This run uses the ASAP7 PDK with modified .lib files. The gates' delay, capacitance and power values were changed, so the results differ from those of the original ASAP7. The other PDK files (.lef, .gds, wire RC) are unchanged.

==> src/rtl/mem_master.sv <==
// Initiator for a single-port memory with a one-cycle registered read latency.
// Issues single writes and incrementing read bursts, and rejects out-of-range requests.
module mem_master #(
  parameter int ADDR_W    = 16,
  parameter int DATA_W    = 16,
  parameter int MEM_DEPTH = 1024,
  parameter int LEN_W     = 3
) (
  input  logic              CLK,
  input  logic              resetn,
  input  logic              req_valid,
  output logic              req_ready,
  input  logic              req_write,
  input  logic [ADDR_W-1:0] req_addr,
  input  logic [DATA_W-1:0] req_wdata,
  input  logic [LEN_W-1:0]  req_len,
  output logic              resp_valid,
  output logic [DATA_W-1:0] resp_rdata,
  output logic              resp_err,
  output logic              resp_last,
  output logic              MemRead,
  output logic              MemWrite,
  output logic [ADDR_W-1:0] ADDR,
  output logic [DATA_W-1:0] Data_in,
  input  logic [DATA_W-1:0] Data_out
);

  typedef enum logic [2:0] {
    ST_IDLE  = 3'd0,
    ST_WR    = 3'd1,
    ST_RD    = 3'd2,
    ST_DRAIN = 3'd3,
    ST_ERR   = 3'd4
  } state_t;

  localparam logic [ADDR_W:0] DEPTH_C = (ADDR_W+1)'(MEM_DEPTH);

  state_t            state_r, state_s;
  logic              mem_read_r, mem_read_s;
  logic              mem_write_r, mem_write_s;
  logic [ADDR_W-1:0] addr_r, addr_s;
  logic [DATA_W-1:0] data_in_r, data_in_s;
  logic [LEN_W-1:0]  remain_r, remain_s;
  logic              pend_r, pend_s;
  logic              pend_last_r, pend_last_s;
  logic              resp_valid_r, resp_valid_s;
  logic [DATA_W-1:0] resp_rdata_r, resp_rdata_s;
  logic              resp_err_r, resp_err_s;
  logic              resp_last_r, resp_last_s;
  logic [ADDR_W:0]   end_addr_s;
  logic              range_err_s;
  logic              accept_s;

  assign req_ready   = (state_r == ST_IDLE);
  assign accept_s    = req_valid && req_ready;
  // Extra bit on the end address so a burst can never wrap back into range.
  assign end_addr_s  = {1'b0, req_addr} + (ADDR_W+1)'(req_len);
  assign range_err_s = ({1'b0, req_addr} >= DEPTH_C) ||
                       (!req_write && (end_addr_s >= DEPTH_C));

  assign MemRead    = mem_read_r;
  assign MemWrite   = mem_write_r;
  assign ADDR       = addr_r;
  assign Data_in    = data_in_r;
  assign resp_valid = resp_valid_r;
  assign resp_rdata = resp_rdata_r;
  assign resp_err   = resp_err_r;
  assign resp_last  = resp_last_r;

  // Next-state, strobe and response decode.
  always_comb begin
    state_s      = state_r;
    mem_read_s   = 1'b0;
    mem_write_s  = 1'b0;
    addr_s       = addr_r;
    data_in_s    = data_in_r;
    remain_s     = remain_r;
    pend_s       = mem_read_r;
    pend_last_s  = mem_read_r && (state_r == ST_RD) && (remain_r == LEN_W'(0));
    resp_valid_s = 1'b0;
    resp_rdata_s = {DATA_W{1'b0}};
    resp_err_s   = 1'b0;
    resp_last_s  = 1'b0;

    if (pend_r) begin
      resp_valid_s = 1'b1;
      resp_rdata_s = Data_out;
      resp_last_s  = pend_last_r;
    end else begin
      resp_valid_s = 1'b0;
    end

    case (state_r)
      ST_IDLE: begin
        if (!accept_s) begin
          state_s = ST_IDLE;
        end else if (range_err_s) begin
          state_s = ST_ERR;
        end else if (req_write) begin
          state_s     = ST_WR;
          mem_write_s = 1'b1;
          addr_s      = req_addr;
          data_in_s   = req_wdata;
        end else begin
          state_s    = ST_RD;
          mem_read_s = 1'b1;
          addr_s     = req_addr;
          remain_s   = req_len;
        end
      end
      ST_WR: begin
        state_s      = ST_IDLE;
        resp_valid_s = 1'b1;
        resp_last_s  = 1'b1;
      end
      ST_RD: begin
        if (remain_r != LEN_W'(0)) begin
          mem_read_s = 1'b1;
          addr_s     = addr_r + ADDR_W'(1);
          remain_s   = remain_r - LEN_W'(1);
        end else begin
          state_s = ST_DRAIN;
        end
      end
      ST_DRAIN: begin
        state_s = ST_IDLE;
      end
      ST_ERR: begin
        state_s      = ST_IDLE;
        resp_valid_s = 1'b1;
        resp_err_s   = 1'b1;
        resp_last_s  = 1'b1;
      end
      default: begin
        state_s = ST_IDLE;
      end
    endcase
  end

  // State and registered outputs; reset drops strobes and any in-flight response.
  always_ff @(posedge CLK or negedge resetn) begin
    if (!resetn) begin
      state_r      <= ST_IDLE;
      mem_read_r   <= 1'b0;
      mem_write_r  <= 1'b0;
      addr_r       <= {ADDR_W{1'b0}};
      data_in_r    <= {DATA_W{1'b0}};
      remain_r     <= {LEN_W{1'b0}};
      pend_r       <= 1'b0;
      pend_last_r  <= 1'b0;
      resp_valid_r <= 1'b0;
      resp_rdata_r <= {DATA_W{1'b0}};
      resp_err_r   <= 1'b0;
      resp_last_r  <= 1'b0;
    end else begin
      state_r      <= state_s;
      mem_read_r   <= mem_read_s;
      mem_write_r  <= mem_write_s;
      addr_r       <= addr_s;
      data_in_r    <= data_in_s;
      remain_r     <= remain_s;
      pend_r       <= pend_s;
      pend_last_r  <= pend_last_s;
      resp_valid_r <= resp_valid_s;
      resp_rdata_r <= resp_rdata_s;
      resp_err_r   <= resp_err_s;
      resp_last_r  <= resp_last_s;
    end
  end

endmodule

==> config.mk <==
export PLATFORM = asap7
export DESIGN_NAME = mem_master
export DESIGN_NICKNAME = d
export VERILOG_FILES = /design/src/rtl/mem_master.sv
export SDC_FILE = /design/constraint.sdc
export NUM_CORES = 1
export LEC_CHECK = 0
export ABC_AREA = 1
export BC_NLDM_LIB_FILES = /design/modified/asap7sc7p5t_AO_RVT_FF_nldm_211120.lib /design/modified/asap7sc7p5t_INVBUF_RVT_FF_nldm_220122.lib /design/modified/asap7sc7p5t_OA_RVT_FF_nldm_211120.lib /design/modified/asap7sc7p5t_SIMPLE_RVT_FF_nldm_211120.lib /design/modified/asap7sc7p5t_SEQ_RVT_FF_nldm_220123.lib
export BUFFER_PORTS_ARGS = -buffer_cell BUFx4_ASAP7_75t_R
export CORE_MARGIN = 0.5
export CORE_UTILIZATION = 36
export CORNER = BC
export CTS_CLUSTER_SIZE = 14
export DETAILED_ROUTE_END_ITERATION = 10
export GPL_TIMING_DRIVEN = 0
export SYNTH_ARGS = -nofsm -noshare
export SYNTH_HDL_FRONTEND = slang
export SYNTH_SLANG_ARGS = --single-unit
==> constraint.sdc <==
# times in ps, capacitances in fF
create_clock -name CLK -period 525 [get_ports CLK]
set_clock_uncertainty 10 [all_clocks]
set_input_delay 105 -clock CLK [delete_from_list [all_inputs] [get_ports CLK]]
set_output_delay 105 -clock CLK [all_outputs]
set_load 1 [all_outputs]
==> asap7_excerpts/config.mk <==
# From asap7/config.mk (excerpt)
# The design's config.mk overrides what is set with ?=.
export DONT_USE_CELLS          = *x1p*_ASAP7* *xp*_ASAP7*
export DONT_USE_CELLS          += SDF* ICG*
export IO_PLACER_H             ?= M4
export IO_PLACER_V             ?= M5
export MIN_ROUTING_LAYER       ?= M2
export MIN_CLK_ROUTING_LAYER   ?= M4
export MAX_ROUTING_LAYER       ?= M7
==> asap7_excerpts/tech.lef <==
# From asap7/lef/asap7_tech_1x_201209.lef (excerpt)
LAYER M2
  TYPE ROUTING ;
  DIRECTION HORIZONTAL ;
  WIDTH 0.018 ;
  PITCH 0.045 0.036 ;
END M2
LAYER M3
  TYPE ROUTING ;
  DIRECTION VERTICAL ;
  PITCH 0.036 ;
  WIDTH 0.018 ;
END M3
LAYER M4
  TYPE ROUTING ;
  DIRECTION HORIZONTAL ;
  PITCH 0.048 ;
  WIDTH 0.024 ;
END M4
LAYER M5
  TYPE ROUTING ;
  DIRECTION VERTICAL ;
  PITCH 0.048 ;
  WIDTH 0.024 ;
END M5
LAYER M6
  TYPE ROUTING ;
  DIRECTION HORIZONTAL ;
  PITCH 0.064 ;
  WIDTH 0.032 ;
END M6
LAYER M7
  TYPE ROUTING ;
  DIRECTION VERTICAL ;
  PITCH 0.064 ;
  WIDTH 0.032 ;
  TYPE ROUTING ;
  DIRECTION VERTICAL ;
END M7
# From asap7/lef/asap7sc7p5t_28_R_1x_220121a.lef (excerpt)
SITE asap7sc7p5t
  CLASS CORE ;
  SIZE 0.054 BY 0.270 ;
END asap7sc7p5t
==> asap7_excerpts/setRC.tcl <==
# From asap7/setRC.tcl (excerpt)
# Resistance in kohm and capacitance in fF, per um of wire. Final timing uses extracted values instead.
set_layer_rc -layer M2 -resistance 4.62311E-02 -capacitance 1.84542E-01
set_layer_rc -layer M3 -resistance 3.63251E-02 -capacitance 1.53955E-01
set_layer_rc -layer M4 -resistance 2.03083E-02 -capacitance 1.89434E-01
set_layer_rc -layer M5 -resistance 1.93005E-02 -capacitance 1.71593E-01
set_layer_rc -layer M6 -resistance 1.18619E-02 -capacitance 1.76146E-01
set_layer_rc -layer M7 -resistance 1.25311E-02 -capacitance 1.47030E-01
set_wire_rc -signal -resistance 3.23151E-02 -capacitance 1.73323E-01
set_wire_rc -clock -resistance 5.13971E-02 -capacitance 1.44549E-01
==> asap7_excerpts/modified/cells.lib <==
/* modified .lib: these are not the original PDK's values */
/* Excerpt of the modified library that the flow read. Cells: for some kinds of gate, the type with
   the most total area after synthesis of the first run. Some cells of the worst setup path after
   synthesis of the first run are included. Some of that path's arcs have their delay table, with
   only the index points near the path's slews and loads. Further tables are examples, with their
   first few index points only. Units and nominal conditions, the same in each file, are given once.
   Everything else is left out. */
/* /design/modified/asap7sc7p5t_AO_RVT_FF_nldm_211120.lib (modified) */
library (asap7sc7p5t_AO_RVT_FF_nldm_211120) {
  delay_model : table_lookup;
  capacitive_load_unit (1,ff);
  leakage_power_unit : "1pW";
  time_unit : "1ps";
  voltage_unit : "1V";
  nom_voltage : 0.77;
  lu_table_template (delay_template_7x7_x1) {
    variable_1 : input_net_transition;
    variable_2 : total_output_net_capacitance;
  }
  power_lut_template (power_template_7x7_x1) {
    variable_1 : input_transition_time;
    variable_2 : total_output_net_capacitance;
  }
  cell (AO21x1_ASAP7_75t_R) {
    area : 0.08748;
    leakage_power () {
      value : 102.519;
    }
    pin (Y) {
      direction : output;
      function : "(A1 * A2) + (B)";
      internal_power () {
        related_pin : "B";
        when : "(!A1 * !A2)";
        rise_power (power_template_7x7_x1) {
          index_1 ("5, 10, 20");
          index_2 ("0.72, 1.44");
          values ( \
            "0.21674, 0.226936", \
            "0.206333, 0.214723", \
            "0.200239, 0.207845" \
          );
        }
      }
    }
    pin (A1) {
      direction : input;
      capacitance : 0.471206;
    }
    pin (A2) {
      direction : input;
      capacitance : 0.481971;
    }
    pin (B) {
      direction : input;
      capacitance : 0.482192;
    }
  }
  cell (AOI21x1_ASAP7_75t_R) {
    area : 0.11664;
    pin (Y) {
      direction : output;
      function : "(!A1 * !B) + (!A2 * !B)";
      timing () {
        related_pin : "A2";
        timing_sense : negative_unate;
        timing_type : combinational;
        cell_rise (delay_template_7x7_x1) {
          index_1 ("5, 10, 20");
          index_2 ("0.36, 0.72, 1.44");
          values ( \
            "5.42761, 6.21228, 7.73911", \
            "6.36775, 7.19588, 8.7435", \
            "7.70384, 8.67929, 10.4674" \
          );
        }
      }
    }
    pin (A1) {
      direction : input;
      capacitance : 0.94224;
    }
    pin (A2) {
      direction : input;
      capacitance : 0.828225;
    }
    pin (B) {
      direction : input;
      capacitance : 0.943631;
    }
  }
}
/* /design/modified/asap7sc7p5t_INVBUF_RVT_FF_nldm_220122.lib (modified) */
library (asap7sc7p5t_INVBUF_RVT_FF_nldm_211120) {
  lu_table_template (delay_template_7x7_x1) {
    variable_1 : input_net_transition;
    variable_2 : total_output_net_capacitance;
  }
  cell (BUFx12f_ASAP7_75t_R) {
    area : 0.26244;
    pin (Y) {
      direction : output;
      function : "A";
      timing () {
        related_pin : "A";
        timing_sense : positive_unate;
        timing_type : combinational;
        cell_fall (delay_template_7x7_x1) {
          index_1 ("10, 20");
          index_2 ("5.76, 11.52");
          values ( \
            "13.8548, 15.603", \
            "16.8647, 18.6264" \
          );
        }
      }
    }
    pin (A) {
      direction : input;
      capacitance : 2.10742;
    }
  }
  cell (BUFx6f_ASAP7_75t_R) {
    area : 0.1458;
    leakage_power () {
      value : 490.548;
    }
    pin (Y) {
      direction : output;
      function : "A";
    }
    pin (A) {
      direction : input;
      capacitance : 1.07986;
    }
  }
  cell (INVx1_ASAP7_75t_R) {
    area : 0.04374;
    leakage_power () {
      value : 64.9062;
    }
    pin (Y) {
      direction : output;
      function : "!A";
      timing () {
        related_pin : "A";
        timing_sense : negative_unate;
        timing_type : combinational;
        cell_rise (delay_template_7x7_x1) {
          index_1 ("5, 10");
          index_2 ("0.72, 1.44, 2.88");
          values ( \
            "5.50842, 7.60293, 11.7043", \
            "7.07598, 9.38648, 13.4694" \
          );
        }
      }
    }
    pin (A) {
      direction : input;
      capacitance : 0.608507;
    }
  }
}
/* /design/modified/asap7sc7p5t_OA_RVT_FF_nldm_211120.lib (modified) */
library (asap7sc7p5t_OA_RVT_FF_nldm_211120) {
  lu_table_template (delay_template_7x7_x1) {
    variable_1 : input_net_transition;
    variable_2 : total_output_net_capacitance;
  }
  cell (OA21x2_ASAP7_75t_R) {
    area : 0.10206;
    leakage_power () {
      value : 250.993;
    }
    pin (Y) {
      direction : output;
      function : "(A1 * B) + (A2 * B)";
      timing () {
        related_pin : "A1";
        timing_sense : positive_unate;
        timing_type : combinational;
        cell_rise (delay_template_7x7_x1) {
          index_1 ("5, 10, 20");
          index_2 ("1.44, 2.88, 5.76");
          values ( \
            "22.4077, 26.0333, 32.2435", \
            "24.5015, 28.1279, 34.3333", \
            "28.5159, 32.1049, 38.2977" \
          );
        }
      }
    }
    pin (A1) {
      direction : input;
      capacitance : 0.581256;
    }
    pin (A2) {
      direction : input;
      capacitance : 0.609581;
    }
    pin (B) {
      direction : input;
      capacitance : 0.598142;
    }
  }
}
/* /design/modified/asap7sc7p5t_SIMPLE_RVT_FF_nldm_211120.lib (modified) */
library (asap7sc7p5t_SIMPLE_RVT_FF_nldm_250407) {
  lu_table_template (delay_template_7x7) {
    variable_1 : input_net_transition;
    variable_2 : total_output_net_capacitance;
  }
  power_lut_template (power_template_7x7) {
    variable_1 : input_transition_time;
    variable_2 : total_output_net_capacitance;
  }
  cell (AND2x2_ASAP7_75t_R) {
    area : 0.08748;
    cell_leakage_power : 142.568;
    leakage_power () {
      value : 142.568;
    }
    pin (Y) {
      direction : output;
      function : "(A * B)";
    }
    pin (A) {
      direction : input;
      capacitance : 0.51463;
    }
    pin (B) {
      direction : input;
      capacitance : 0.52508;
    }
  }
  cell (AND4x1_ASAP7_75t_R) {
    area : 0.10206;
    pin (Y) {
      direction : output;
      function : "(A * B * C * D)";
      timing () {
        related_pin : "A";
        timing_sense : positive_unate;
        timing_type : combinational;
        cell_rise (delay_template_7x7) {
          index_1 ("10, 20");
          index_2 ("0.72, 1.44");
          values ( \
            "27.6629, 31.614", \
            "31.2128, 35.146" \
          );
        }
      }
    }
    pin (A) {
      direction : input;
      capacitance : 0.598407;
    }
    pin (B) {
      direction : input;
      capacitance : 0.558612;
    }
    pin (C) {
      direction : input;
      capacitance : 0.557021;
    }
    pin (D) {
      direction : input;
      capacitance : 0.573351;
    }
  }
  cell (MAJx2_ASAP7_75t_R) {
    area : 0.13122;
    cell_leakage_power : 152.24;
    leakage_power () {
      value : 152.24;
    }
    pin (Y) {
      direction : output;
      function : "(A * B) + (A * C) + (B * C)";
      timing () {
        related_pin : "A";
        timing_sense : positive_unate;
        timing_type : combinational;
        cell_rise (delay_template_7x7) {
          index_1 ("5, 10");
          index_2 ("1.44, 2.88");
          values ( \
            "16.7458, 19.3366", \
            "18.2012, 20.788" \
          );
        }
      }
    }
    pin (A) {
      direction : input;
      capacitance : 0.646887;
    }
    pin (B) {
      direction : input;
      capacitance : 1.22569;
    }
    pin (C) {
      direction : input;
      capacitance : 1.05552;
    }
  }
  cell (NAND2x1_ASAP7_75t_R) {
    area : 0.08748;
    cell_leakage_power : 77.4042;
    leakage_power () {
      value : 77.4042;
    }
    pin (Y) {
      direction : output;
      function : "(!A) + (!B)";
      timing () {
        related_pin : "B";
        timing_sense : negative_unate;
        timing_type : combinational;
        cell_rise (delay_template_7x7) {
          index_1 ("5, 10");
          index_2 ("1.44, 2.88, 5.76");
          values ( \
            "6.98216, 10.3128, 16.7686", \
            "8.32977, 11.6678, 18.1688" \
          );
        }
      }
    }
    pin (A) {
      direction : input;
      capacitance : 0.776866;
    }
    pin (B) {
      direction : input;
      capacitance : 0.777996;
    }
  }
  cell (NOR2x1_ASAP7_75t_R) {
    area : 0.08748;
    cell_leakage_power : 86.2411;
    leakage_power () {
      value : 86.2411;
    }
    pin (Y) {
      direction : output;
      function : "(!A * !B)";
      timing () {
        related_pin : "A";
        timing_sense : negative_unate;
        timing_type : combinational;
        cell_rise (delay_template_7x7) {
          index_1 ("5, 10");
          index_2 ("0.72, 1.44, 2.88");
          values ( \
            "7.82545, 10.0042, 14.2655", \
            "9.23107, 11.4793, 15.762" \
          );
        }
      }
      internal_power () {
        related_pin : "B";
        rise_power (power_template_7x7) {
          index_1 ("5, 10, 20");
          index_2 ("0.72, 1.44, 2.88");
          values ( \
            "0.670194, 0.685682, 0.698139", \
            "0.652973, 0.665818, 0.682745", \
            "0.649931, 0.656448, 0.667243" \
          );
        }
      }
    }
    pin (A) {
      direction : input;
      capacitance : 0.882446;
    }
    pin (B) {
      direction : input;
      capacitance : 0.894394;
    }
  }
  cell (OR2x2_ASAP7_75t_R) {
    area : 0.08748;
    cell_leakage_power : 135.635;
    leakage_power () {
      value : 135.635;
    }
    pin (Y) {
      direction : output;
      function : "(A) + (B)";
      timing () {
        related_pin : "A";
        timing_sense : positive_unate;
        timing_type : combinational;
        cell_rise (delay_template_7x7) {
          index_1 ("5, 10, 20");
          index_2 ("1.44, 2.88, 5.76");
          values ( \
            "15.8549, 18.4693, 23.0781", \
            "17.5873, 20.1949, 24.8123", \
            "20.8523, 23.4599, 28.065" \
          );
        }
      }
    }
    pin (A) {
      direction : input;
      capacitance : 0.499484;
    }
    pin (B) {
      direction : input;
      capacitance : 0.497677;
    }
  }
  cell (TIEHIx1_ASAP7_75t_R) {
    area : 0.04374;
    cell_leakage_power : 1.11565;
    leakage_power () {
      value : 1.11565;
    }
    pin (H) {
      direction : output;
      function : "1";
    }
  }
  cell (XOR2x2_ASAP7_75t_R) {
    area : 0.16038;
    cell_leakage_power : 192.418;
    leakage_power () {
      value : 192.418;
    }
    pin (Y) {
      direction : output;
      function : "(A * !B) + (!A * B)";
      timing () {
        related_pin : "A";
        timing_sense : non_unate;
        timing_type : combinational;
        cell_rise (delay_template_7x7) {
          index_1 ("5, 10, 20");
          index_2 ("1.44, 2.88");
          values ( \
            "32.3898, 36.0148", \
            "34.4473, 38.0781", \
            "38.0255, 41.6593" \
          );
        }
      }
    }
    pin (A) {
      direction : input;
      capacitance : 0.965951;
    }
    pin (B) {
      direction : input;
      capacitance : 1.04929;
    }
  }
}
/* /design/modified/asap7sc7p5t_SEQ_RVT_FF_nldm_220123.lib (modified) */
library (asap7sc7p5t_SEQ_RVT_FF_nldm_220123) {
  lu_table_template (delay_template_7x7) {
    variable_1 : input_net_transition;
    variable_2 : total_output_net_capacitance;
  }
  power_lut_template (passive_power_template_7x1) {
    variable_1 : input_transition_time;
  }
  cell (DFFASRHQNx1_ASAP7_75t_R) {
    area : 0.37908;
    leakage_power () {
      value : 345.115;
    }
    pin (QN) {
      direction : output;
      function : "IQN";
      timing () {
        related_pin : "CLK";
        timing_sense : non_unate;
        timing_type : rising_edge;
        cell_rise (delay_template_7x7) {
          index_1 ("5, 10");
          index_2 ("0.72, 1.44, 2.88");
          values ( \
            "33.6189, 36.833, 42.1379", \
            "34.9977, 38.2209, 43.5284" \
          );
        }
      }
    }
    pin (CLK) {
      direction : input;
      capacitance : 0.488057;
      internal_power () {
        when : "(!D * !RESETN * !SETN * !QN)";
        rise_power (passive_power_template_7x1) {
          index_1 ("5, 10");
          values ( \
            "0.371295, 0.365923" \
          );
        }
      }
    }
    pin (D) {
      direction : input;
      capacitance : 0.604726;
    }
    pin (RESETN) {
      direction : input;
      capacitance : 0.778822;
    }
    pin (SETN) {
      direction : input;
      capacitance : 1.12953;
    }
    ff (IQN,IQNN) {
      clear : "!SETN";
      clocked_on : "CLK";
      next_state : "!D";
      preset : "!RESETN";
    }
  }
}
The following results are with the modified .lib, not the original.
After elaboration in Yosys (flattened, before gate mapping)
Index checks and enable logic that the tools add are counted.

storage, ports and cells
  flip-flop bits (word level) = 61
  output and inout bits = 54

cells by class
  $lt $le $gt $ge = 2
  muxes and demuxes = 29
  reductions and logical operators = 14
  eq/ne operators = 8
  $add $sub $neg = 3
  bitwise operators = 1

operators by type and width
  operator                 number
  $mux W16                 4
  $pmux W16 S2             1
  $mux W3                  7
  $add A16 B3 Y17          1
  $ge A17 B11 Y1 const B   1
  $add A16 B1 Y16 const B  1
  $ge A16 B11 Y1 const B   1
  $mux W1                  13
  $pmux W3 S2              2
  $reduce_and A4 Y1        2
  $logic_not A3 Y1         2
  $ne A2 B2 Y1 const B     3
  $reduce_and A5 Y1        1
  $logic_and A1 B1 Y1      4
  $ne A2 B1 Y1 const B     2
  $eq A3 B1 Y1 const B     1
  $eq A3 B2 Y1 const B     1
  $eq A3 B3 Y1 const B     1
  $reduce_bool A3 Y1       1
  $sub A3 B1 Y3 const B    1
  $mux W2                  1
  $pmux W1 S2              1
  $reduce_bool A2 Y1       1
  $reduce_or A2 Y1         1
  3 further kinds          3

Longest topological paths before layout
Gate-level depths: netlist of the first run.

  depth in word-level cells = 7
  mapped depth = 10
  gate-level depth less buffers = 10

Worst setup path before layout of the first run
No wires, ideal clock.

  path type = in2reg
  from = input req_write
  to = register addr_r[7], in the netlist ADDR[7]
  path slack = 286.0 ps
  path buffers = 2
  arrival time = 215.5 ps
  data required time = 501.5 ps
  setup time = 13.5 ps
  stages = 9
  cell sequence = INVx1 > AND4x1 > NAND3x1 > NAND2x1 > AOI21x1 > BUFx6f > BUFx12f > AO21x1 > AOI21x1

on the way
  cells in the longest elaborated chain, start to end = 5

ends and longest elaborated chain
  item                                line  RTL
  start, declared                     13    input logic req_write,
  $logic_not A1 Y1                    59    (!req_write && (end_addr_s >= DEPTH_C));
  $logic_and A1 B1 Y1                 59
  $logic_or A1 B1 Y1                  58    assign range_err_s = ({1'b0, req_addr} >= DEPTH_C) ||
  $ne A2 B2 Y1 (no source line)       --
  $reduce_and A4 Y1 (no source line)  --
  end signal, assigned                146   addr_r <= {ADDR_W{1'b0}};
  end signal, assigned                159   addr_r <= addr_s;
  end, declared                       41    logic [ADDR_W-1:0] addr_r, addr_s;

Every way passes these cells.
A chain may end at the register's enable or synchronous reset.

Final worst setup path of the first run
  from = register state_r[1]
  to = output req_ready

on the way
  cells in the longest elaborated chain, start to end = 1

ends and longest elaborated chain
  item                    line  RTL
  start, declared         38    state_t state_r, state_s;
  start signal, assigned  156   state_r <= state_s;
  $logic_not A3 Y1        54    assign req_ready = (state_r == ST_IDLE);
  end, declared           12    output logic req_ready,

Every way passes these cells.

Cells and area after synthesis of the first run, for the excerpt's cell types
instances and area
  library cell      number  total area (µm²)
  DFFASRHQNx1       61      23.124
  NOR2x1            37      3.237
  AO21x1            35      3.062
  INVx1             67      2.931
  NAND2x1           33      2.887
  AOI21x1           18      2.100
  AND2x2            18      1.575
  BUFx6f            4       0.583
  OA21x2            5       0.510
  XOR2x2            3       0.481
  BUFx12f           1       0.262
  OR2x2             3       0.262
  AND4x1            2       0.204
  MAJx2             1       0.131
  TIEHIx1           1       0.044
  other types (15)  49      5.847
  all cells         338     47.239

Slew, load and delay along the worst setup path after synthesis of the first run
No wires, ideal clock.

launch
  path type = in2reg
  arrival at the input port = 105.0 ps

arc by arc
  library cell  timing arc  edges         input transition (ps)  load capacitance (fF)  arc delay (ps)
  INVx1         A -> Y      fall -> rise  0.0                    1.45                   5.8
  AND4x1        A -> Y      rise -> rise  10.1                   1.02                   29.4
  NAND3x1       A -> Y      rise -> fall  16.7                   0.78                   6.3
  NAND2x1       B -> Y      fall -> rise  9.2                    1.92                   9.2
  AOI21x1       A2 -> Y     rise -> fall  15.6                   1.08                   7.0
  BUFx6f        A -> Y      fall -> fall  12.3                   10.47                  17.9
  BUFx12f       A -> Y      fall -> fall  12.4                   9.86                   15.8
  AO21x1        A1 -> Y     fall -> fall  8.6                    0.83                   12.8
  AOI21x1       A2 -> Y     fall -> rise  6.3                    0.60                   6.2

end of the path
  arrival time = 215.5 ps
  data required time = 501.5 ps
  path slack = 286.0 ps

The following results are with the modified .lib, not the original.
==> results of run 1 <==
## kinds of logic after synthesis
group                    after synthesis  share of synthesized area
AO/OA/AOI/OAI                         61                      0.130
flip-flops                            61                      0.490
XOR/XNOR                               4                     0.0136
other                                  1                   0.000926
buffers and inverters                 86                      0.100
AND/OR/NAND/NOR                      124                      0.263
adder cells (fa/ha/maj)                1                    0.00278
## per-layer routing
metal / vias to the layer above / global-route usage
M2: 1752 / 0.189
M6: 0 / 0
M5: 2 / 0.0290
M7: - / 0
M3: 210 / 0.143
M1: 1316 / -
M4: 51 / 0.0242
## registers in the layout (all words and copies together) (netlist names)
signal,count
resp_err,1
Data_in,16
resp_valid,1
pend_last_r,1
remain_r,3
MemWrite,1
state_r,3
ADDR,16
resp_last,1
pend_r,1
MemRead,1
resp_rdata,16
## final timing paths
path / endpoint / startpoint / cells after the start / slack [ps]
worst max-delay path: req_ready / state_r[1]$_DFFE_PN0P_ / 3 / 250
worst min-delay path: pend_r$_DFF_PN0_ / MemRead$_DFF_PN0_ / 1 / 23
worst max register to register: ADDR[7]$_DFFE_PN0P_ / state_r[2]$_DFFE_PN0P_ / 10 / 314
worst min register to register: pend_r$_DFF_PN0_ / MemRead$_DFF_PN0_ / 1 / 23
max in group asynchronous: ADDR[9]$_DFFE_PN0P_ / resetn / 1 / 407
min in group asynchronous: resp_rdata[13]$_DFF_PN0_ / resetn / 1 / 68
## cell type report
cell class                 count  share of cell area
buffer                        13              0.0224
multi-input combinational    190               0.296
clock buffer                  12              0.0257
timing repair buffer         108               0.169
sequential                    61               0.354
tap                           84              0.0376
inverter                      73              0.0503
tie                           61              0.0409
clock inverter                 3             0.00335
## cells in the mapped netlist
cell type / number
DFFASRHQNx1: 61
XOR2x2: 3
TIEHIx1: 1
AND3x1: 6
BUFx3: 2
NAND2x2: 6
AO22x1: 1
NAND3x1: 9
INVx1: 67
AOI21x1: 18
OA21x2: 5
NOR3x1: 2
AOI211x1: 1
MAJx2: 1
OR4x1: 2
AND2x4: 1
INVx2: 6
NAND2x1: 33
BUFx12f: 1
AND2x2: 18
BUFx6f: 4
BUFx2: 6
AO21x1: 35
AND4x1: 2
AOI22x1: 1
OR2x2: 3
XNOR2x2: 1
OR2x6: 1
NOR2x1: 37
NOR2x2: 4
## worst reg2reg max path: stages, from the launching register on
cell         delay (ps)
DFFASRHQNx1          44
INVx2                13
NOR2x2               11
NAND2x2              12
OR2x6                26
AND2x4               20
AOI21x1               6
BUFx6f               18
BUFx12f              20
AO21x1               14
AOI21x1               6
## metrics by stage
stage          worst slack [ps]  std cells  cell area, um2
6_report                    250        605            65.2
4_1_cts                     248        605            65.2
3_3_place_gp                255        590            63.3
2_1_floorplan               286        398            49.9
5_1_grt                     244        605            65.2
3_5_place_dp                254        590            63.3
## report_power, final
group / switching, W / internal, W / leakage [nW]
logic: 0.0000637 / 0.000123 / 45.7
clock network: 0.0000636 / 0.0000961 / 2.97
registers: 0.0000227 / 0.000189 / 12.4
==> results.cfg, run 1 <==
[placement]
port_buffers = 108
dp_hpwl_um = 701
globalplace.congestion = 0.518

[route]
drt_iter0_drc = 34
post_drt_wl_per_cell_um = 1.52
wirelength_m2_um = 393
via_per_inst = 5.51
post-route-drc-count = 0
drt_wl_total_um = 922
m3_length_um = 410
wl_m4_um = 87
via_count = 3331
firstDrtPassIters = 2
antenna_left = 0

[grt]
grt_max_degree = 62
grt_pass1_vias = 3296
grtUsageTotal = 0.0778
grt-ovfl-total = 0
grt_pass1_wl_um = 1510

[synth]
synthTopCellsByArea = DFFASRHQNx1 (49%), NOR2x1 (6.9%), AO21x1 (6.5%), INVx1 (6.2%), NAND2x1 (6.1%)
synth_cell_types = 30
ys_seq_elements = 61
netlist.area_leader.share = 0.490
synth_top_area_cell = DFFASRHQNx1
yosysSeqAreaShare = 0.490
synth_cells = 338
avgSynthCellArea_um2 = 0.140
mappedNetlistArea_um2 = 47.2
ys_warn_count = 1

[die]
num_rows = 42
die_y_um = 12.5
io_pins = 109
core_um2 = 129
initial_core_util = 0.366
dieWidth_um = 12.5
die_area_um2 = 155

[power_and_ir_drop]
peakVddDrop_mv = 3.15
leakagePower_nw = 61.1
cellPowerDensity_nw_per_um2 = 8560
finalPower_w = 0.000558

[sta]
grt_setup_unrepaired = no
fmax_mhz = 3640
relSlewSlack = 0.620
setup_viol = 0
worstMarginPinSlew_ps = 121
period_share = 0.523
whs_ps = 22.6
hold_violations = 0
layout_min_cycle_time_ps = 275
drv_slew = 0
fin_tns_setup_ps = 0

[final_layout]
multi_input_area_um2 = 19.3
n_fill_cell = 706
antenna_cells = 0
layout-drive-gt1-share = 0.355
layout.nets = 572
fin_util = 0.505
area_delta_synth_final_pct = 38.1
layout_common_cells = BUFx4 (117), INVx1 (67), DFFASRHQNx1 (61), TIEHIx1 (61), NOR2x1 (37)
regArea_um2 = 23.1
final_common_cell = BUFx4

[worst_hold_path]
worstHoldPathType = reg -> reg

[clocking]
cts_buffers = 9
tritoncts = built
cts_resized = 0
cts_setup_buffers = 0
cts_hold_buf = 0
clkSlewWorstSetupHoldPaths_ps = 15
cts_max_level = 3
root_buffer = BUFx4
clkSinkCount = 61
cts.path.max_buffers = 2
clock_latency_ps = 45

[worst_setup_path]
end_kind = output pin
critPathRequiredTime_ps = 410
crit_arrival_ps = 160
worstPathCellList = AND3x1, BUFx6f, BUFx4
path_class = reg -> out
start_kind = flip-flop
critPathTopFamily = flip-flops
max_stage_delay_ps = 51
crit_path_top_delay_cell = DFFASRHQNx1
crit_buf_inv = 2
worstPathMaxFanout = 5

[flow_run]
max-cap-violations = 0

[run_status]
status = complete, no violations
(Power assumes the default switching activity.)
==> run 2, diff against run 1 <==
- ABC_AREA: 1 -> 0
- clock period: 525 -> 290 ps (I/O delays scaled with it)
The following results are with the modified .lib, not the original.
==> results.cfg, run 2 <==
[run_status]
status = complete, no violations

[die]
die_y_um = 12.1
num_rows = 40
dieWidth_um = 12.1
core_um2 = 119
die_area_um2 = 146
initial_core_util = 0.371
io_pins = 109

[synth]
synth_comb_area_leader = simple AND/OR/NAND/NOR gates
synth_top_area_cell = DFFASRHQNx1
synthXorXnorAreaFrac = 0.00727
synth_most_common_cell = INVx1
ys_async_sr_fraction = 1.00
synth_cell_types = 31
synth_cells = 305
avgSynthCellArea_um2 = 0.145
synth-compound-area-share = 0.184
synthTopCellsByArea = DFFASRHQNx1 (52%), INVx1 (6.3%), AO21x1 (6.0%), NOR2x1 (4.6%), AND2x2 (3.4%)
mappedNetlistArea_um2 = 44.1
ys.flop_type = DFFASRHQNx1
ys_seq_elements = 61
yosysSeqAreaShare = 0.524
synth_commonest_cells = INVx1 (64), DFFASRHQNx1 (61), AO21x1 (30)
synth_adder_area_share = 0
synthSimpleGateAreaFrac = 0.190
ys_warn_count = 1
netlist.area_leader.share = 0.524

[clocking]
clkSinkCount = 61
root_buffer = BUFx4
cts.path.max_buffers = 2
cts_resized = 0
clkSlewWorstSetupHoldPaths_ps = 16
clock_latency_ps = 45
cts_buffers = 9
cts_hold_buf = 0
cts_setup_buffers = 0
tritoncts = built
cts_max_level = 3

[worst_hold_path]
hold_depth = 2
worstHoldPathType = in -> reg
min_from = req_wdata[6]

[power_and_ir_drop]
finalPower_w = 0.000799
clkPwrFrac = 0.342
swShare = 0.260
cellPowerDensity_nw_per_um2 = 12900
peakVddDrop_mv = 5.73
sequentialPowerShare = 0.408
combPwrFrac = 0.250
internal-power_w = 0.000591
leakagePower_nw = 58.9
switchingPower_w = 0.000208

[placement]
placed_cells = 553
dp_slack_ps = 24.3
globalplace.congestion = 0.528
port_buffers = 108
dp_hpwl_um = 703

[sta]
fmax_mhz = 4030
grt_setup_unrepaired = no
period_share = 0.855
setup_viol = 0
layout_min_cycle_time_ps = 248
fin_tns_setup_ps = 0
hold_violations = 0
relSlewSlack = 0.642
setup_ws_ps = 42.1
worstMarginPinSlew_ps = 115
drv_slew = 0

[grt]
grtUsageTotal = 0.0821
grt-ovfl-total = 0
grt_pass1_vias = 3310
grt_max_degree = 62
grt_pass1_wl_um = 1540

[final_layout]
regArea_um2 = 23.1
multi_input_area_um2 = 16.8
layout_common_cells = BUFx4 (119), INVx1 (64), DFFASRHQNx1 (61), TIEHIx1 (61), AO21x1 (30)
area_delta_synth_final_pct = 40.3
fin_util = 0.520
final_common_cell = BUFx4
layout.nets = 539
antenna_cells = 0
n_fill_cell = 654
layout.cells.non_filler = 569
layout-drive-gt1-share = 0.384

[worst_setup_path]
crit_arrival_ps = 268
path_class = reg -> reg
reg2reg_depth = 6
crit_end = ADDR[12]$_DFFE_PN0P_
r2r-start = ADDR[0]$_DFFE_PN0P_
r2r_end = ADDR[12]$_DFFE_PN0P_
end_kind = flip-flop
start_kind = flip-flop
critPathRequiredTime_ps = 311
crit_start = ADDR[0]$_DFFE_PN0P_
worstPathMaxFanout = 10
timing.reg2reg.setup_slack_ps = 42

[route]
drt_iter0_drc = 64
firstDrtPassIters = 3
drt_wl_total_um = 958
via_per_inst = 5.94
antenna_left = 0
post-route-drc-count = 0
post_drt_wl_per_cell_um = 1.68
via_count = 3380

[flow_run]
max-cap-violations = 0
-- run 2: cell count changes after synthesis, moves of 7 or more --
cell | before | now
AO22x1 | 1 | 10
AOI21x1 | 18 | 5
NOR2x1 | 37 | 23
OR3x1 | 0 | 7
OA21x2 | 5 | 12
NAND2x1 | 33 | 7
NAND3x1 | 9 | 1
-- run 2: area by class of cell --
| cell class | instances | share of cell area |
|---|---|---|
| Buffer | 15 | 0.0212 |
| Clock buffer | 13 | 0.0252 |
| Clock inverter | 3 | 0.00377 |
| Inverter | 64 | 0.0452 |
| Multi-Input combinational cell | 164 | 0.272 |
| Sequential cell | 61 | 0.374 |
| Tap cell | 80 | 0.0377 |
| Tie cell | 61 | 0.0431 |
| Timing Repair Buffer | 108 | 0.178 |
-- run 2: how the worst min path moves through the flow --
stage | end
floorplan | pend_r$_DFF_PN0_
finish | Data_in[6]$_DFFE_PN0P_
detailed placement | pend_r$_DFF_PN0_
global route | Data_in[6]$_DFFE_PN0P_
global placement | pend_r$_DFF_PN0_
CTS | Data_in[2]$_DFFE_PN0P_
-- run 2: critical path, cell delays in order, from the launching register on --
cell and delay, ps:
DFFASRHQNx1 50, OR4x2 46, OR4x1 37, BUFx6f 19, OR4x1 33, OR3x1 27, OAI21x1 10
-- run 2: cells by family after synthesis --
kind of cell | Yosys count
xor gates and xnor gates | 2
buffers and inverters | 79
DFF | 61
and+or+nand+nor | 87
other | 1
AOI/OAI and AO/OA | 75
-- run 2: power groups by stage --
stage,Sequential (W),Combinational (W),Clock (W)
after detailed placement,0.000332,0.000201,0
final,0.000326,0.000200,0.000273
after CTS,0.000326,0.000201,0.000278
after global placement,0.000332,0.000200,0
after global routing,0.000328,0.000209,0.000287
after floorplan,0.000329,0.000101,0
-- run 2: routing by layer --
metal / track usage / wire, um / vias to the layer above
M5: 0.0337 / 38 / 0
M4: 0.0305 / 101 / 48
M2: 0.198 / 394 / 1799
M1: - / - / 1299
M3: 0.146 / 423 / 234
M6: 0 / 0 / 0
M7: 0 / 0 / -
-- run 2: metrics by stage --
| stage | cell area, um2 | hold WS, ps |
|---|---|---|
| after floorplan | 46.7 | 23.0 |
| after global placement | 60.1 | 22.1 |
| after detailed placement | 60.1 | 22.2 |
| after CTS | 61.9 | 17.7 |
| after global routing | 61.9 | 15.9 |
| final | 61.9 | 18.8 |
==> run 3, diff against run 2 <==
- RECOVER_POWER: default -> 25
The following results are with the modified .lib, not the original.
==> results.cfg, run 3 (synthesis gave the netlist of run 2 again) <==
[final_layout]
layout_common_cells = BUFx4 (118), INVx1 (64), DFFASRHQNx1 (61), TIEHIx1 (61), AO21x1 (30)
antenna_cells = 0
area_delta_synth_final_pct = 40.2
layout.nets = 539
finish.instance_area_um2 = 61.8
final_common_cell = BUFx4
fin_util = 0.520
layout-drive-gt1-share = 0.384

[grt]
grt-ovfl-total = 0
grtUsageTotal = 0.0821
grt_max_degree = 62
grt_pass1_vias = 3310
grt_pass1_wl_um = 1540

[worst_setup_path]
crit_arrival_ps = 268
r2r-start = ADDR[0]$_DFFE_PN0P_
max_stage_delay_ps = 50
critPathTopFamily = simple AND/OR/NAND/NOR gates
timing.reg2reg.setup_slack_ps = 42
worstPathMaxFanout = 10
start_kind = flip-flop
r2r_end = ADDR[12]$_DFFE_PN0P_
reg2reg_depth = 6
end_kind = flip-flop
critPathRequiredTime_ps = 311
worstPathCellList = OR4x2, OR4x1, BUFx6f, OR4x1, OR3x1, OAI21x1
crit_path_top_delay_cell = DFFASRHQNx1
path_class = reg -> reg
crit_buf_inv = 1
crit_top_cell = OR4x1

[power_and_ir_drop]
leakagePower_nw = 58.8
cellPowerDensity_nw_per_um2 = 12900
finalPower_w = 0.000799
peakVddDrop_mv = 5.74

[placement]
placed_cell_area_um2 = 60.1
globalplace.congestion = 0.528
dp_hpwl_um = 703
port_buffers = 108

[route]
post_drt_wl_per_cell_um = 1.68
drt_iter0_drc = 64
firstDrtPassIters = 3
wirelength_m2_um = 394
via_per_inst = 5.94
m3_length_um = 423
post-route-drc-count = 0
antenna_left = 0
wl_m4_um = 101
drt_wl_total_um = 958
via_count = 3380

[clocking]
cts_setup_buffers = 0
cts_hold_buf = 0
root_buffer = BUFx4
clock_latency_ps = 45
cts.path.max_buffers = 2
tritoncts = built
cts_buffers = 9
clkSlewWorstSetupHoldPaths_ps = 16
cts_resized = 0
clkSinkCount = 61
cts_max_level = 3

[die]
io_pins = 109
die_area_um2 = 146
die_y_um = 12.1
num_rows = 40
initial_core_util = 0.371
dieWidth_um = 12.1
core_um2 = 119

[worst_hold_path]
worstHoldPathType = in -> reg
hold_depth = 2
min_from = req_wdata[6]
hold_end = Data_in[6]$_DFFE_PN0P_

[sta]
fmax_mhz = 4030
whs_ps = 18.8
relSlewSlack = 0.384
setup_viol = 0
grt_setup_unrepaired = no
fin_tns_setup_ps = 0
hold_violations = 0
drv_slew = 0
period_share = 0.855
layout_min_cycle_time_ps = 248
worstMarginPinSlew_ps = 197

[flow_run]
max-cap-violations = 0

[run_status]
status = complete, no violations
==> run 3: cell count changes in the layout (fill, tap and decap cells not counted) <==
cell   before  now
BUFx2      12   13
BUFx4     119  118
==> run 3: power breakdown <==
| group | leakage (nW) | switching (W) | internal [W] | total (W) |
|---|---|---|---|---|
| Sequential | 12.3 | 0.0000259 | 0.000300 | 0.000326 |
| Clock | 2.68 | 0.000116 | 0.000157 | 0.000273 |
| Combinational | 43.9 | 0.0000662 | 0.000134 | 0.000200 |
| Total | 58.8 | 0.000208 | 0.000591 | 0.000799 |
==> run 3: stage by stage <==
stage | cells | setup slack (ps)
floorplan | 365 | 55.6
global placement | 553 | 25.3
detailed placement | 553 | 24.3
CTS | 569 | 45.2
global route | 569 | 39.5
finish | 569 | 42.1
==> run 3: worst reg2reg max path: stages (launching register included) <==
cell and delay, ps:
DFFASRHQNx1 50, OR4x2 46, OR4x1 38, BUFx6f 19
OR4x1 35, OR3x1 27, OAI21x1 10
==> run 3: final cells by class <==
cell class              count  area [um2]
clock inverters             3       0.233
fillers                   654        57.1
plain buffers              15        1.31
multi-input cells         164        16.8
flip-flops and latches     61        23.1
inverters                  64        2.80
repair buffers            108        11.0
well taps                  80        2.33
clock buffers              13        1.56
tie cells                  61        2.67
==> run 3: metal layers <==
metal  vias up  share of wire  GRT usage
M7           -              0          0
M6           0              0          0
M5           0          0.040     0.0337
M4          48           0.11     0.0305
M3         234           0.44      0.146
M2        1799           0.41      0.198
M1        1299              -          -
==> run 3: worst max path at each step <==
stage                      endpoint                 from  slack, ps  cells after the start
3_3_place_gp   ADDR[11]$_DFFE_PN0P_          req_addr[6]         25                      6
6_report       ADDR[12]$_DFFE_PN0P_  ADDR[0]$_DFFE_PN0P_         42                      6
3_5_place_dp   ADDR[11]$_DFFE_PN0P_          req_addr[6]         24                      6
5_1_grt        ADDR[12]$_DFFE_PN0P_  ADDR[0]$_DFFE_PN0P_         39                      6
4_1_cts        ADDR[12]$_DFFE_PN0P_  ADDR[0]$_DFFE_PN0P_         45                      6
2_1_floorplan  ADDR[11]$_DFFE_PN0P_          req_addr[6]         56                      5
